**config.mk**
```make
export PLATFORM = asap7
export DESIGN_NAME = alu_seq_n_flat
export DESIGN_NICKNAME = d
export VERILOG_FILES = /design/src/rtl/alu_pkg.sv /design/src/rtl/alu_seq_n_if.sv /design/src/rtl/seq_divider_n.sv /design/src/rtl/alu_seq_n.sv /design/src/flat_wrapper.sv
export SDC_FILE = /design/constraint.sdc
export NUM_CORES = 1
export LEC_CHECK = 0
export ABC_AREA = 1
export BUFFER_PORTS_ARGS = -buffer_cell BUFx2_ASAP7_75t_R
export CAP_MARGIN = 10
export CORE_MARGIN = 1
export CORE_UTILIZATION = 25
export CORNER = BC
export CTS_CLUSTER_DIAMETER = 8
export DETAILED_ROUTE_END_ITERATION = 12
export PLACE_DENSITY_LB_ADDON = 0.08
export SYNTH_ARGS = -nofsm -noshare
export SYNTH_HDL_FRONTEND = slang
export SYNTH_SLANG_ARGS = --single-unit
export TNS_END_PERCENT = 100
```
**constraint.sdc**
```tcl
# times in ps, capacitances in fF
create_clock -name clk -period 510 [get_ports clk]
set_input_delay 102 -clock clk [delete_from_list [all_inputs] [get_ports clk]]
set_output_delay 102 -clock clk [all_outputs]
set_load 2 [all_outputs]
```
**src/rtl/alu_pkg.sv**
```systemverilog
// alu_pkg: opcodes, FSM state encoding and flag bit indices shared by the sequential ALU.
package alu_pkg;
    localparam logic [2:0] OP_ADD = 3'd0;
    localparam logic [2:0] OP_SUB = 3'd1;
    localparam logic [2:0] OP_MUL = 3'd2;
    localparam logic [2:0] OP_DIV = 3'd3;
    localparam logic [2:0] OP_REM = 3'd4;
    localparam logic [2:0] OP_AND = 3'd5;
    localparam logic [2:0] OP_OR  = 3'd6;
    localparam logic [2:0] OP_XOR = 3'd7;
    typedef enum logic [1:0] {S_IDLE, S_ITER, S_FIN} state_t;
    localparam int FLAG_Z  = 3;
    localparam int FLAG_N  = 2;
    localparam int FLAG_V  = 1;
    localparam int FLAG_DZ = 0;
endpackage

```
**src/rtl/alu_seq_n_if.sv**
```systemverilog
// alu_seq_n_if: start/done request bundle of the sequential ALU.
// ALU_HI_RESULT_EN adds the result_hi response signal.
interface alu_seq_n_if #(parameter int WIDTH = 16);
    logic             start;
    logic [2:0]       opcode;
    logic             sgn;
    logic [WIDTH-1:0] A;
    logic [WIDTH-1:0] B;
    logic [WIDTH-1:0] result;
    logic [3:0]       flags;
    logic             busy;
    logic             done;
`ifdef ALU_HI_RESULT_EN
    logic [WIDTH-1:0] result_hi;
    modport master(output start, opcode, sgn, A, B, input result, flags, busy, done, result_hi);
    modport slave(input start, opcode, sgn, A, B, output result, flags, busy, done, result_hi);
`else
    modport master(output start, opcode, sgn, A, B, input result, flags, busy, done);
    modport slave(input start, opcode, sgn, A, B, output result, flags, busy, done);
`endif
endinterface

```
**src/rtl/seq_divider_n.sv**
```systemverilog
// seq_divider_n: unsigned restoring divider, one quotient bit per i_step after i_load.
module seq_divider_n #(
    parameter int WIDTH = 16
) (
    input  logic             clk,
    input  logic             reset_n,
    input  logic             i_load,
    input  logic             i_step,
    input  logic [WIDTH-1:0] i_dividend,
    input  logic [WIDTH-1:0] i_divisor,
    output logic [WIDTH-1:0] o_quotient,
    output logic [WIDTH-1:0] o_remainder
);
    logic [WIDTH-1:0] r_quo, r_rem, r_div;
    logic [WIDTH:0]   w_trial, w_diff;
    // remainder stays below the divisor, so bit WIDTH of the difference is the borrow
    assign w_trial = {r_rem, r_quo[WIDTH-1]};
    assign w_diff  = w_trial - {1'b0, r_div};
    assign o_quotient  = r_quo;
    assign o_remainder = r_rem;
    always_ff @(posedge clk or negedge reset_n) begin
        if (!reset_n) begin
            r_quo <= '0;
            r_rem <= '0;
            r_div <= '0;
        end else if (i_load) begin
            r_quo <= i_dividend;
            r_rem <= '0;
            r_div <= i_divisor;
        end else if (i_step) begin
            r_quo <= {r_quo[WIDTH-2:0], ~w_diff[WIDTH]};
            r_rem <= w_diff[WIDTH] ? w_trial[WIDTH-1:0] : w_diff[WIDTH-1:0];
        end
    end
endmodule

```
**src/rtl/alu_seq_n.sv**
```systemverilog
// alu_seq_n: sequential ALU executing one operation per start/done transaction.
// Optional feature macro ALU_HI_RESULT_EN adds result_hi (MUL high half, DIV remainder, REM quotient).
module alu_seq_n
    import alu_pkg::*;
#(
    parameter int WIDTH = 16
) (
    input  logic       clk,
    input  logic       reset_n,
    alu_seq_n_if.slave bus
);
    localparam int M  = WIDTH - 1;
    localparam int CW = $clog2(WIDTH);
    localparam logic [CW-1:0] LAST = CW'(WIDTH - 1);
    state_t r_state, w_next;
    logic [CW-1:0] r_cnt;
    logic [2:0] r_op;
    logic r_sgn, r_busy, r_done;
    logic [WIDTH-1:0] r_a, r_b, r_hi, r_lo, r_result;
    logic [3:0] r_flags, w_flags;
    logic w_accept, w_iter_in, w_na, w_nb, w_neg, w_dz, w_min_m1, w_v;
    logic [WIDTH-1:0] w_mag_a, w_mag_b, w_mb, w_q, w_r, w_qs, w_rs, w_res;
    logic [WIDTH:0] w_add, w_sub, w_madd;
    logic [2*WIDTH-1:0] w_prod, w_sprod;
    assign w_accept  = r_state == S_IDLE && bus.start;
    assign w_iter_in = bus.opcode == OP_MUL || ((bus.opcode == OP_DIV || bus.opcode == OP_REM) && bus.B != '0);
    assign w_mag_a   = (bus.sgn && bus.A[M]) ? -bus.A : bus.A;
    assign w_mag_b   = (bus.sgn && bus.B[M]) ? -bus.B : bus.B;
    assign w_na      = r_sgn && r_a[M];
    assign w_nb      = r_sgn && r_b[M];
    assign w_neg     = w_na ^ w_nb;
    assign w_mb      = w_nb ? -r_b : r_b;
    assign w_madd    = {1'b0, r_hi} + (r_lo[0] ? {1'b0, w_mb} : '0);
    assign w_add     = {1'b0, r_a} + {1'b0, r_b};
    assign w_sub     = {1'b0, r_a} - {1'b0, r_b};
    assign w_prod    = {r_hi, r_lo};
    assign w_sprod   = w_neg ? -w_prod : w_prod;
    assign w_qs      = w_neg ? -w_q : w_q;
    assign w_rs      = w_na ? -w_r : w_r;
    assign w_dz      = (r_op == OP_DIV || r_op == OP_REM) && r_b == '0;
    assign w_min_m1  = r_sgn && r_a == {1'b1, {M{1'b0}}} && &r_b;
    seq_divider_n #(.WIDTH(WIDTH)) u_div (
        .clk        (clk),
        .reset_n    (reset_n),
        .i_load     (w_accept),
        .i_step     (r_state == S_ITER),
        .i_dividend (w_mag_a),
        .i_divisor  (w_mag_b),
        .o_quotient (w_q),
        .o_remainder(w_r)
    );
    always_ff @(posedge clk or negedge reset_n) begin
        if (!reset_n) r_state <= S_IDLE;
        else r_state <= w_next;
    end
    always_comb begin
        w_next = r_state;
        case (r_state)
            S_IDLE:  w_next = !bus.start ? S_IDLE : w_iter_in ? S_ITER : S_FIN;
            S_ITER:  w_next = r_cnt == LAST ? S_FIN : S_ITER;
            default: w_next = S_IDLE;
        endcase
    end
    always_comb begin
        w_res = r_a ^ r_b;
        w_v   = 1'b0;
        case (r_op)
            OP_ADD: begin
                w_res = w_add[M:0];
                w_v   = r_sgn ? (r_a[M] == r_b[M] && w_add[M] != r_a[M]) : w_add[WIDTH];
            end
            OP_SUB: begin
                w_res = w_sub[M:0];
                w_v   = r_sgn ? (r_a[M] != r_b[M] && w_sub[M] != r_a[M]) : w_sub[WIDTH];
            end
            OP_MUL: begin
                w_res = w_sprod[M:0];
                w_v   = r_sgn ? !(&w_sprod[2*WIDTH-1:M] || ~|w_sprod[2*WIDTH-1:M]) : |w_prod[2*WIDTH-1:WIDTH];
            end
            OP_DIV: begin
                w_res = w_dz ? '1 : w_qs;
                w_v   = w_min_m1;
            end
            OP_REM: begin
                w_res = w_dz ? r_a : w_rs;
                w_v   = w_min_m1;
            end
            OP_AND:  w_res = r_a & r_b;
            OP_OR:   w_res = r_a | r_b;
            default: ;
        endcase
        w_flags          = '0;
        w_flags[FLAG_Z]  = w_res == '0;
        w_flags[FLAG_N]  = w_res[M];
        w_flags[FLAG_V]  = w_v;
        w_flags[FLAG_DZ] = w_dz;
    end
    always_ff @(posedge clk or negedge reset_n) begin
        if (!reset_n) begin
            r_cnt    <= '0;
            r_op     <= '0;
            r_sgn    <= 1'b0;
            r_a      <= '0;
            r_b      <= '0;
            r_hi     <= '0;
            r_lo     <= '0;
            r_result <= '0;
            r_flags  <= '0;
            r_busy   <= 1'b0;
            r_done   <= 1'b0;
        end else begin
            r_done <= r_state == S_FIN;
            r_cnt  <= r_state == S_ITER ? r_cnt + 1'b1 : '0;
            if (w_accept) begin
                r_op   <= bus.opcode;
                r_sgn  <= bus.sgn;
                r_a    <= bus.A;
                r_b    <= bus.B;
                r_hi   <= '0;
                r_lo   <= w_mag_a;
                r_busy <= w_iter_in;
            end else if (r_state == S_ITER) begin
                {r_hi, r_lo} <= {w_madd, r_lo[M:1]};
            end
            if (r_state == S_FIN) begin
                r_result <= w_res;
                r_flags  <= w_flags;
                r_busy   <= 1'b0;
            end
        end
    end
    assign bus.result = r_result;
    assign bus.flags  = r_flags;
    assign bus.busy   = r_busy;
    assign bus.done   = r_done;
`ifdef ALU_HI_RESULT_EN
    logic [WIDTH-1:0] r_res_hi, w_hi;
    assign w_hi = r_op == OP_MUL ? w_sprod[2*WIDTH-1:WIDTH] :
                  r_op == OP_DIV ? (w_dz ? r_a : w_rs) :
                  r_op == OP_REM ? (w_dz ? '1 : w_qs) : '0;
    always_ff @(posedge clk or negedge reset_n) begin
        if (!reset_n) r_res_hi <= '0;
        else if (r_state == S_FIN) r_res_hi <= w_hi;
    end
    assign bus.result_hi = r_res_hi;
`endif
endmodule

```
**src/flat_wrapper.sv**
```systemverilog
// flat-port wrapper written by rule: the top's interface ports become plain ports
module alu_seq_n_flat import alu_pkg::*;
#(
    parameter int WIDTH = 16
)
  (clk, reset_n, bus_start, bus_opcode, bus_sgn, bus_A, bus_B, bus_result, bus_flags, bus_busy, bus_done);
  alu_seq_n_if #(.WIDTH(WIDTH)) bus_i ();
  input  logic clk;
  input  logic reset_n;
  input wire logic [$bits(bus_i.start)-1:0] bus_start;
  input wire logic [$bits(bus_i.opcode)-1:0] bus_opcode;
  input wire logic [$bits(bus_i.sgn)-1:0] bus_sgn;
  input wire logic [$bits(bus_i.A)-1:0] bus_A;
  input wire logic [$bits(bus_i.B)-1:0] bus_B;
  output wire logic [$bits(bus_i.result)-1:0] bus_result;
  output wire logic [$bits(bus_i.flags)-1:0] bus_flags;
  output wire logic [$bits(bus_i.busy)-1:0] bus_busy;
  output wire logic [$bits(bus_i.done)-1:0] bus_done;
  assign bus_i.start = bus_start;
  assign bus_i.opcode = bus_opcode;
  assign bus_i.sgn = bus_sgn;
  assign bus_i.A = bus_A;
  assign bus_i.B = bus_B;
  assign bus_result = bus_i.result;
  assign bus_flags = bus_i.flags;
  assign bus_busy = bus_i.busy;
  assign bus_done = bus_i.done;
  alu_seq_n #(.WIDTH(WIDTH)) u_core (.clk(clk), .reset_n(reset_n), .bus(bus_i));
endmodule
```
==> out/results.ini, run 1 <==
[cells_and_area]
final_common_cell=INVx1
seq_area_sq_um=53.83
final_cell_mix=INVx1, NOR2x1, NAND2x1, OAI21x1, AO21x1
nets=2192
drive_above_1_share=0.1917
fill_cells=4582
diodes=0
design_area_sq_um=254.8
area_delta_synth_final_pct=8.615
multi_input_area_sq_um=159.8

[global_routing]
grt_pass1_vias=15550
grt-ovfl-total=0
grt_start_max_net_pins=69
grtUsageTotal=0.08537
grt_pass1_wl_um=10660

[logic_synthesis]
synth-seq-area-share=0.2295
synth-xor-area-share=0.07596
synth.avg_cell_area_sq_um=0.1170
synth_comb_area_leader=simple AND/OR/NAND/NOR gates
synth_cells=2004
synth_fa_ha_area_frac=0.008018
yosys_warnings=1
synth_simple_gate_area_frac=0.3132
synthDistinctLibCells=49
synth_compound_area_frac=0.2833
synth_area_sq_um=234.6
synth-seq-cells=142

[setup_path]
r2r-start=u_core.u_div.r_div[0]$_DFFE_PN0P_
required_ps=566
worst-path-max-fanout=28
endpoint=u_core.bus.flags[3]$_DFFE_PN0P_
reg2regPathDepth=13
arrival_ps=454
crit_start=u_core.u_div.r_div[0]$_DFFE_PN0P_
end_kind=flop
reg2reg_to=u_core.bus.flags[3]$_DFFE_PN0P_
start_kind=flop
rrSetupSlack_ps=113
path_class=flop to flop

[placed_design]
place.port_buffers=60
dp_hpwl_um=6238
post_dp_cell_area_sq_um=246.9
gp_congestion=0.5755

[floorplan]
core-area_sq_um=932.5
fp.dieH_um=32.63
die-area_sq_mm=0.001065
io_pins=61
fp.dieW_um=32.63
initial_core_util=0.2515
num_rows=113

[hold_path]
min_path_type=flop to flop
worstHoldStart=u_core.bus.result[5]$_DFFE_PN0P_

[pwr]
p_sw_frac=0.5366
p_leak_nw=139.9
power.density_mw_per_mm2=23230
peakVddDrop_v=0.005775
seq_power_share=0.178
combPwrFrac=0.725
power_frac_clock=0.097
p_int_mw=2.742
power_mw=5.918
p_switching_mw=3.176

[clock_tree]
clock_sinks=142
post-cts-setup-buffers=0
clock-root-buffer=BUFx8
h-tree-depth=4
clk_pin_slew_worst_paths_ps=11
hold_buffers=0
clockBufferDepth=2
clock_latency_ps=66
cts-resized-gates=0
cts_tree=built
cts_buffers=17

[sta]
min_period_ps=397.1
relSlewSlack=0.4587
period_share=0.7787
maxSlewViolCount=0
tightest_slew_ps=173.2
fmax_mhz=2518
hold-worst-slack_ps=39.37
grt_setup_unrepaired=no
setup_viol=0
fin_skew_ps=7.116
fin_tns_setup_ps=0
hold_viol_final=0

[route]
wirelength_um=7568
ant_nets=0
drt_iter0_markers=244
wl_per_cell_um=3.098
route.detailed.drc=0
via_count=17740
firstDrtPassIters=4
viasPerCell=7.261

[status]
run_status=completed

[flow_run]
maxCapViolCount=0

## layout make-up
cell class,count,share of cell area
clock buffer,19,0.02243
clock inverter,13,0.007325
inverter,287,0.05007
multi-input combinational,1478,0.6272
sequential,142,0.2113
tap,283,0.03239
tie,142,0.02438
timing repair buffer,79,0.02489
## critical path: stages, from the launching register on
cell and delay, ps:
DFFASRHQNx1 73, NAND2x2 39, NOR2x2 24, NAND3x2 24, NOR2x2 47, INVx2 44
OA21x2 27, OAI21x1 9, NAND3x1 18, NOR2x1 10, AOI21x1 13, NOR2x1 13
NAND2x1 11, OAI21x1 8
## power groups by stage
stage	registers (mW)	logic, mW	clock network [mW]
global placement	1.07	4.30	0
detailed placement	1.07	4.30	0
global route	1.08	4.50	0.603
CTS	1.06	4.31	0.588
floorplan	0.840	3.98	0
finish	1.05	4.29	0.572
## Yosys cell counts (all sizes together)
cell type | instances | area [sq um]
AOI22 | 14 | 2.041
AND5 | 6 | 0.6998
AND4 | 12 | 1.225
AO31 | 1 | 0.2333
DFFASRHQN | 142 | 53.83
INV | 287 | 12.76
OA21 | 47 | 4.797
TIEHI | 1 | 0.04374
AOI221 | 1 | 0.2041
AND2 | 82 | 7.290
XOR2 | 92 | 14.75
AO32 | 7 | 0.8165
AND3 | 36 | 3.149
NOR3 | 27 | 4.461
NAND3 | 36 | 6.167
AOI211 | 2 | 0.3499
NOR2 | 272 | 24.38
OR3 | 5 | 0.4811
FA | 6 | 1.225
XNOR2 | 19 | 3.062
NAND2 | 257 | 23.18
AOI21 | 138 | 16.10
AO221 | 27 | 3.937
OAI21 | 190 | 22.16
OR5 | 3 | 0.3499
OA211 | 2 | 0.2333
OR2 | 12 | 1.050
AO22 | 3 | 0.3937
BUF | 96 | 8.325
MAJ | 5 | 0.6561
OA22 | 1 | 0.1458
AO21 | 155 | 13.59
OAI22 | 10 | 1.458
OR4 | 10 | 1.021
## worst min-delay path by stage
stage	to	depth (start not counted)
final	u_core.bus.result[5]$_DFFE_PN0P_	1
after global routing	u_core.bus.result[5]$_DFFE_PN0P_	1
after CTS	u_core.bus.result[5]$_DFFE_PN0P_	1
after detailed placement	u_core.bus.result[5]$_DFFE_PN0P_	1
after global placement	u_core.r_cnt[3]$_DFF_PN0_	1
after floorplan	u_core.bus.result[5]$_DFFE_PN0P_	1
## metrics by stage
stage	cells	util	setup slack [ps]
floorplan	2145	-	191.5
global placement	2410	0.2647	126.9
detailed placement	2410	0.2647	123.4
CTS	2442	0.2729	119.0
global route	2443	0.2732	101.3
finish	2443	0.2732	112.9
## sequential cells by signal (all words and copies together) (netlist names)
register / flops
u_core.u_div.o_remainder: 16
u_core.r_cnt: 4
u_core.bus.result: 15
u_core.u_div.r_div: 16
u_core.bus.busy: 1
u_core.r_lo: 16
u_core.r_hi: 16
u_core.r_op: 3
u_core.r_a: 16
u_core.bus.flags: 4
u_core.r_sgn: 1
u_core.r_state: 2
u_core.r_b: 15
u_core.u_div.o_quotient: 16
u_core.bus.done: 1
## logic make-up (layout without fill, tap and decap cells)
family | after synthesis | count (layout)
xor gates and xnor gates | 111 | 111
adders and majority gates | 11 | 11
DFF | 142 | 142
buffers and inverters | 383 | 398
other | 1 | 142
and+or+nand+nor | 758 | 758
AOI/OAI and AO/OA | 598 | 598
## layer usage
metal	share of wire	global-route usage	wire (um)
M5	0.012	0.01347	91
M4	0.048	0.01882	367
M7	0	0	0
M2	0.46	0.2130	3457
M3	0.48	0.1696	3651
M6	0.00013	0	1
Note: power is estimated with default switching activity, not from simulation.
==> run 2, diff against run 1 <==
- clock period: 510 -> 379 ps (I/O delays scaled with it)
==> out/results.ini, run 2 (same netlist as run 1, synthesis figures left out) <==
[cells_and_area]
seq_area_sq_um=53.83  ; unchanged
area_delta_synth_final_pct=9.802
diodes=0  ; unchanged
nets=2230  ; +1.7%
drive_above_1_share=0.2056  ; +0.01397
final_common_cell=INVx1
fill_cells=4493  ; -1.9%
final_cell_mix=INVx1, NOR2x1, NAND2x1, OAI21x1, AO21x1
multi_input_area_sq_um=159.8  ; unchanged

[clock_tree]
clk_pin_slew_worst_paths_ps=12  ; about the same
clock_sinks=142  ; unchanged
cts_tree=built
cts_buffers=17  ; unchanged
clockBufferDepth=2  ; unchanged
clock-root-buffer=BUFx8
clock_latency_ps=65  ; about the same
h-tree-depth=4  ; unchanged
hold_buffers=0  ; unchanged
cts-resized-gates=0  ; unchanged
post-cts-setup-buffers=0  ; unchanged

[floorplan]
initial_core_util=0.2515  ; unchanged
io_pins=61  ; unchanged
fp.dieW_um=32.63  ; unchanged
core-area_sq_um=932.5  ; unchanged
fp.dieH_um=32.63  ; unchanged
die-area_sq_mm=0.001065  ; unchanged
num_rows=113  ; unchanged

[setup_path]
crit_chain=INVx1 > NAND2x1 > OAI21x1 > AND2x2 > FAx1 > NOR3x1 > OAI21x1 > OAI21x1 > NAND2x1 > NOR2x1 > NOR2x2 > OAI21x1 > AND2x4 > OAI21x1
reg2regPathDepth=14  ; +1
rrSetupSlack_ps=26  ; -87 ps
crit_family=simple AND/OR/NAND/NOR gates
path_class=flop to flop
arrival_ps=402  ; -52 ps
cp_common_cell=OAI21x1
required_ps=428  ; -139 ps
reg2reg_to=u_core.r_hi[11]$_DFFE_PN0P_
r2r-start=u_core.r_b[1]$_DFFE_PN0P_
max_stage_delay_ps=68  ; -5 ps
start_kind=flop
end_kind=flop
worst-path-buf-inv=1  ; unchanged
worst-path-max-fanout=7  ; -75%
critPathSlowestCell=DFFASRHQNx1

[pwr]
peakVddDrop_v=0.006909  ; +20%
power.density_mw_per_mm2=31330  ; +35%
p_leak_nw=142.8  ; +2.1%

[sta]
min_period_ps=353.0  ; -44.10 ps
postLayoutSetupSlackWorst_ps=25.98  ; -86.90 ps
tightest_slew_ps=159.8  ; -13.40 ps
fmax_mhz=2833  ; +12%
period_share=0.9315  ; +0.1528
hold_viol_final=0  ; unchanged
maxSlewViolCount=0  ; unchanged
fin_skew_ps=5.331  ; -1.785 ps
hold-worst-slack_ps=22.14  ; -17.23 ps
setup_viol=0  ; unchanged
grt_setup_unrepaired=no
relSlewSlack=0.5006  ; +0.04188
fin_tns_setup_ps=0  ; unchanged

[global_routing]
grt_start_max_net_pins=68  ; -1.4%
grtUsageTotal=0.08845  ; +0.003080
use_m4=0.01360  ; -0.005223
grtUsagem2=0.2236  ; +0.01066
grt.busiest_layer=M2
grt_use_m3=0.1782  ; +0.008558
grt_pass1_vias=15980  ; +2.8%
grt_pass1_wl_um=10990  ; +3.0%
grt-ovfl-total=0  ; unchanged

[route]
firstDrtPassIters=6  ; +2
route.detailed.drc=0  ; unchanged
viasPerCell=7.298  ; +0.51%
wl_per_cell_um=3.168  ; +2.3%
via_count=18110  ; +2.1%
ant_nets=0  ; unchanged
wirelength_um=7859  ; +3.8%
drt_iter0_markers=311  ; +27%

[hold_path]
min_path_type=input pin to asynchronous set/reset pin

[placed_design]
gp_congestion=0.5920  ; +2.9%
dp_hpwl_um=6555  ; +5.1%
place.port_buffers=60  ; unchanged
dpl_worst_slack_ps=34.87  ; -88.50 ps

[flow_run]
maxCapViolCount=0  ; unchanged

[status]
run_status=completed

run 2: changes by cell type in the layout (fill, tap and decap cells not counted), sizes merged:
cell and delta:
BUF +37, INV +2, CKINVDC -1
run 2: area by class of cell:
type | count | area share
tap | 283 | 0.03204
clock buffer | 18 | 0.02151
multi-input combinational | 1478 | 0.6204
sequential | 142 | 0.2090
timing repair buffer | 117 | 0.03663
tie | 142 | 0.02412
inverter | 287 | 0.04953
clock inverter | 14 | 0.006736
run 2: worst max path at each step:
stage / startpoint / endpoint / slack [ps] / cells past startpoint
after floorplan: u_core.u_div.r_div[0]$_DFFE_PN0P_ / u_core.u_div.o_remainder[13]$_DFFE_PN0P_ / 61 / 18
after global placement: u_core.r_b[1]$_DFFE_PN0P_ / u_core.r_hi[11]$_DFFE_PN0P_ / 37 / 14
after detailed placement: u_core.r_b[1]$_DFFE_PN0P_ / u_core.r_hi[11]$_DFFE_PN0P_ / 35 / 14
after CTS: u_core.r_b[1]$_DFFE_PN0P_ / u_core.r_hi[11]$_DFFE_PN0P_ / 30 / 14
after global routing: u_core.r_b[1]$_DFFE_PN0P_ / u_core.r_hi[11]$_DFFE_PN0P_ / 14 / 14
final: u_core.r_b[1]$_DFFE_PN0P_ / u_core.r_hi[11]$_DFFE_PN0P_ / 26 / 14
run 2: per-stage QoR:
step	power [mW]	util	std cells	area, sq um
final	8.068	0.2762	2481	257.6
after global routing	8.406	0.2762	2481	257.6
after CTS	8.120	0.2762	2481	257.6
after detailed placement	7.332	0.2684	2449	250.3
after global placement	7.340	0.2684	2449	250.3
after floorplan	6.483	-	2145	240.7
run 2: routing by layer:
metal / share of wire / routed length, um
M5: 0.011 / 89
M2: 0.46 / 3640
M4: 0.040 / 318
M7: 0 / 0
M6: 0 / 0
M3: 0.48 / 3811
run 2: where the power goes:
group,switching (mW),internal (mW)
registers,0.446,0.902
logic,3.56,2.39
clock network,0.319,0.448
==> run 3, diff against run 2 <==
- CORE_ASPECT_RATIO: unset -> 1.5
- SKIP_LAST_GASP: unset -> 1
- SYNTH_HIERARCHICAL: unset -> 1
- SYNTH_MINIMUM_KEEP_SIZE: unset -> 0
==> out/results.ini, run 3 <==
[cells_and_area]
final_cell_mix=NOR2x1, NAND2x1, INVx1, AO21x1, OAI21x1
area_delta_synth_final_pct=11.02
nets=2293  ; +2.8%
drive_above_1_share=0.1993  ; -0.006349
utilization=0.2801  ; +0.003868
final_common_cell=NOR2x1
design_area_sq_um=263.9  ; +2.5%
diodes=0  ; unchanged

[route]
viasPerCell=6.910  ; -5.3%
wirelength_um=8004  ; +1.8%
wl_per_cell_um=3.065  ; -3.2%
via_count=18040  ; -0.36%
firstDrtPassIters=4  ; -2
route.detailed.drc=0  ; unchanged
ant_nets=0  ; unchanged
drt_iter0_markers=237  ; -24%

[pwr]
power_frac_clock=0.092  ; -0.003
p_switching_mw=4.582  ; +5.8%
p_int_mw=3.910  ; +4.6%
combPwrFrac=0.751  ; +0.013
seq_power_share=0.156  ; -0.011
p_sw_frac=0.5395  ; +0.002828
power.density_mw_per_mm2=32180  ; +2.7%
p_leak_nw=147.0  ; +3.0%
peakVddDrop_v=0.006547  ; -5.2%

[placed_design]
gp_congestion=0.5849  ; -1.2%
place.port_buffers=60  ; unchanged
dp_hpwl_um=6772  ; +3.3%
post_dp_cell_area_sq_um=257.0  ; +2.7%

[logic_synthesis]
yosys.area.top_type=DFFASRHQNx1
synth-seq-area-share=0.2280  ; -0.001460
yosys_warnings=34  ; +33
synthArstFlopShare=1.000  ; unchanged
synthTopCellsByArea=DFFASRHQNx1, NOR2x1, NAND2x1
synth.most_common_cell=NOR2x1
synthDistinctLibCells=42  ; -14%
synth_area_sq_um=237.7  ; +1.3%
ys.flop_type=DFFASRHQNx1
synth_cells=2050  ; +2.3%
synth-seq-cells=143  ; +0.70%
yosysTopAreaCellShare=0.2280  ; -0.001460
synthTopCellsByCount=NOR2x1, NAND2x1, INVx1, AO21x1, OAI21x1
synth.avg_cell_area_sq_um=0.1160  ; -0.93%

[global_routing]
grtUsageTotal=0.09004  ; +0.001586
grt_start_max_net_pins=69  ; +1.5%
grt_pass1_vias=16360  ; +2.4%
grt_pass1_wl_um=11230  ; +2.2%
grt-ovfl-total=0  ; unchanged

[floorplan]
fp.dieH_um=39.77  ; +22%
initial_core_util=0.2523  ; +0.0007230
core-area_sq_um=942.4  ; +1.1%
io_pins=61  ; unchanged
fp.dieW_um=27.18  ; -17%
die-area_sq_mm=0.001081  ; +1.5%
num_rows=139  ; +23%

[clock_tree]
cts-resized-gates=0  ; unchanged
clk_pin_slew_worst_paths_ps=12  ; about the same
h-tree-depth=4  ; unchanged
post-cts-setup-buffers=0  ; unchanged
cts_tree=built
clockBufferDepth=2  ; unchanged
clock-root-buffer=BUFx8
cts_buffers=17  ; unchanged
hold_buffers=0  ; unchanged
clock_latency_ps=73  ; +8 ps
clock_sinks=143  ; +0.70%

[setup_path]
arrival_ps=394  ; -7 ps
start_kind=flop
rrSetupSlack_ps=34  ; +8 ps
r2r-start=u_core/r_b[15]$_DFFE_PN0P_
reg2regPathDepth=13  ; -1
reg2reg_to=u_core/bus.flags[2]$_DFFE_PN0P_
worst-path-max-fanout=19  ; +12
end_kind=flop
path_class=flop to flop
required_ps=428  ; about the same

[hold_path]
min_path_type=input pin to asynchronous set/reset pin

[sta]
fin_skew_ps=13.09  ; +7.756 ps
setup_viol=0  ; unchanged
grt_setup_unrepaired=no
fmax_mhz=2897  ; +2.3%
fin_tns_setup_ps=0  ; unchanged
relSlewSlack=0.2671  ; -0.2336
tightest_slew_ps=234.5  ; +74.74 ps
period_share=0.9108  ; -0.02063
min_period_ps=345.2  ; -7.820 ps
maxSlewViolCount=0  ; unchanged
hold_viol_final=0  ; unchanged

[status]
run_status=completed

[flow_run]
maxCapViolCount=0  ; unchanged

## run 3: changes by cell type in the layout (fill, tap and decap cells not counted), moves of 8 or more
cell     previous run  this run
AND2x2             80        71
AND4x1             12         3
AO21x1            152       178
AO221x1            27        16
AO32x1              7        19
AOI21x1           138       126
INVx1             276       261
NAND2x1           245       289
NOR2x1            261       312
NOR3x1             26        18
OA21x2             47        36
OAI21x1           190       172
XNOR2x2            18        31
## run 3: cell families (layout without fill, tap and decap cells)
logic type      count (synthesis)  after routing  share of synthesized area
fa+ha+maj                       7              7                   0.005090
xor+xnor                      126            126                    0.08543
compound gates                580            580                     0.2659
flops                         143            143                     0.2280
buf+inv                       370            442                    0.08709
simple gates                  822            822                     0.3281
other cells                     2            143                  0.0003680
## run 3: cell type report
class | count | area [sq um]
Tie cell | 143 | 6.255
Tap cell | 348 | 10.15
Inverter | 283 | 12.85
Multi-Input combinational cell | 1535 | 162.8
Sequential cell | 143 | 54.21
Fill cell | 4626 | 678.5
Clock inverter | 10 | 0.9331
Timing Repair Buffer | 127 | 10.66
Clock buffer | 22 | 6.036
## run 3: how the worst max path moves through the flow
stage / from / end / slack (ps) / cells past startpoint
floorplan: bus_A[4] / u_core/u_div/o_quotient[13]$_DFFE_PN0P_ / 90 / 12
global placement: u_core/r_b[15]$_DFFE_PN0P_ / u_core/r_hi[11]$_DFFE_PN0P_ / 46 / 15
detailed placement: u_core/r_b[15]$_DFFE_PN0P_ / u_core/r_hi[11]$_DFFE_PN0P_ / 46 / 15
CTS: u_core/r_b[15]$_DFFE_PN0P_ / u_core/r_hi[11]$_DFFE_PN0P_ / 40 / 15
global route: u_core/r_b[15]$_DFFE_PN0P_ / u_core/r_hi[11]$_DFFE_PN0P_ / 24 / 15
finish: u_core/r_b[15]$_DFFE_PN0P_ / u_core/bus.flags[2]$_DFFE_PN0P_ / 34 / 13
## run 3: per-stage QoR
step | worst slack [ps] | hold slack (ps) | power (mW) | std cells
floorplan | 89.83 | 36.88 | 6.865 | 2191
global route | 24.34 | 9.873 | 8.849 | 2611
CTS | 40.33 | 10.06 | 8.554 | 2611
finish | 33.80 | 14.19 | 8.492 | 2611
global placement | 45.85 | 38.29 | 7.749 | 2579
detailed placement | 45.99 | 38.54 | 7.754 | 2579
## run 3: critical path: stages (launching register included)
cell and delay [ps]:
DFFASRHQNx1 70, XOR2x2 48, NAND2x2 35, BUFx3 35
NOR2x1 17, OAI21x1 10, NAND2x1 10, OAI21x1 10
NAND2x1 12, NOR2x1 13, NAND2x1 12, OAI21x1 13
NOR2x1 9, AO21x1 12
## run 3: power by group through the flow
| stage | clock, mW | sequential (mW) | combinational, mW |
|---|---|---|---|
| detailed placement | 0 | 1.35 | 6.41 |
| floorplan | 0 | 1.17 | 5.70 |
| global route | 0.823 | 1.35 | 6.67 |
| finish | 0.784 | 1.33 | 6.38 |
| CTS | 0.800 | 1.34 | 6.42 |
| global placement | 0 | 1.35 | 6.40 |
## run 3: metal layers
layer | vias to the layer above | part of all wire | GRT usage | routed length [um]
M5 | 0 | 0.012 | 0.01373 | 94
M4 | 62 | 0.033 | 0.01599 | 265
M7 | - | 0 | 0 | 0
M3 | 507 | 0.57 | 0.2137 | 4555
M6 | 0 | 0 | 0 | 0
M1 | 6858 | - | - | -
M2 | 10610 | 0.39 | 0.1867 | 3090
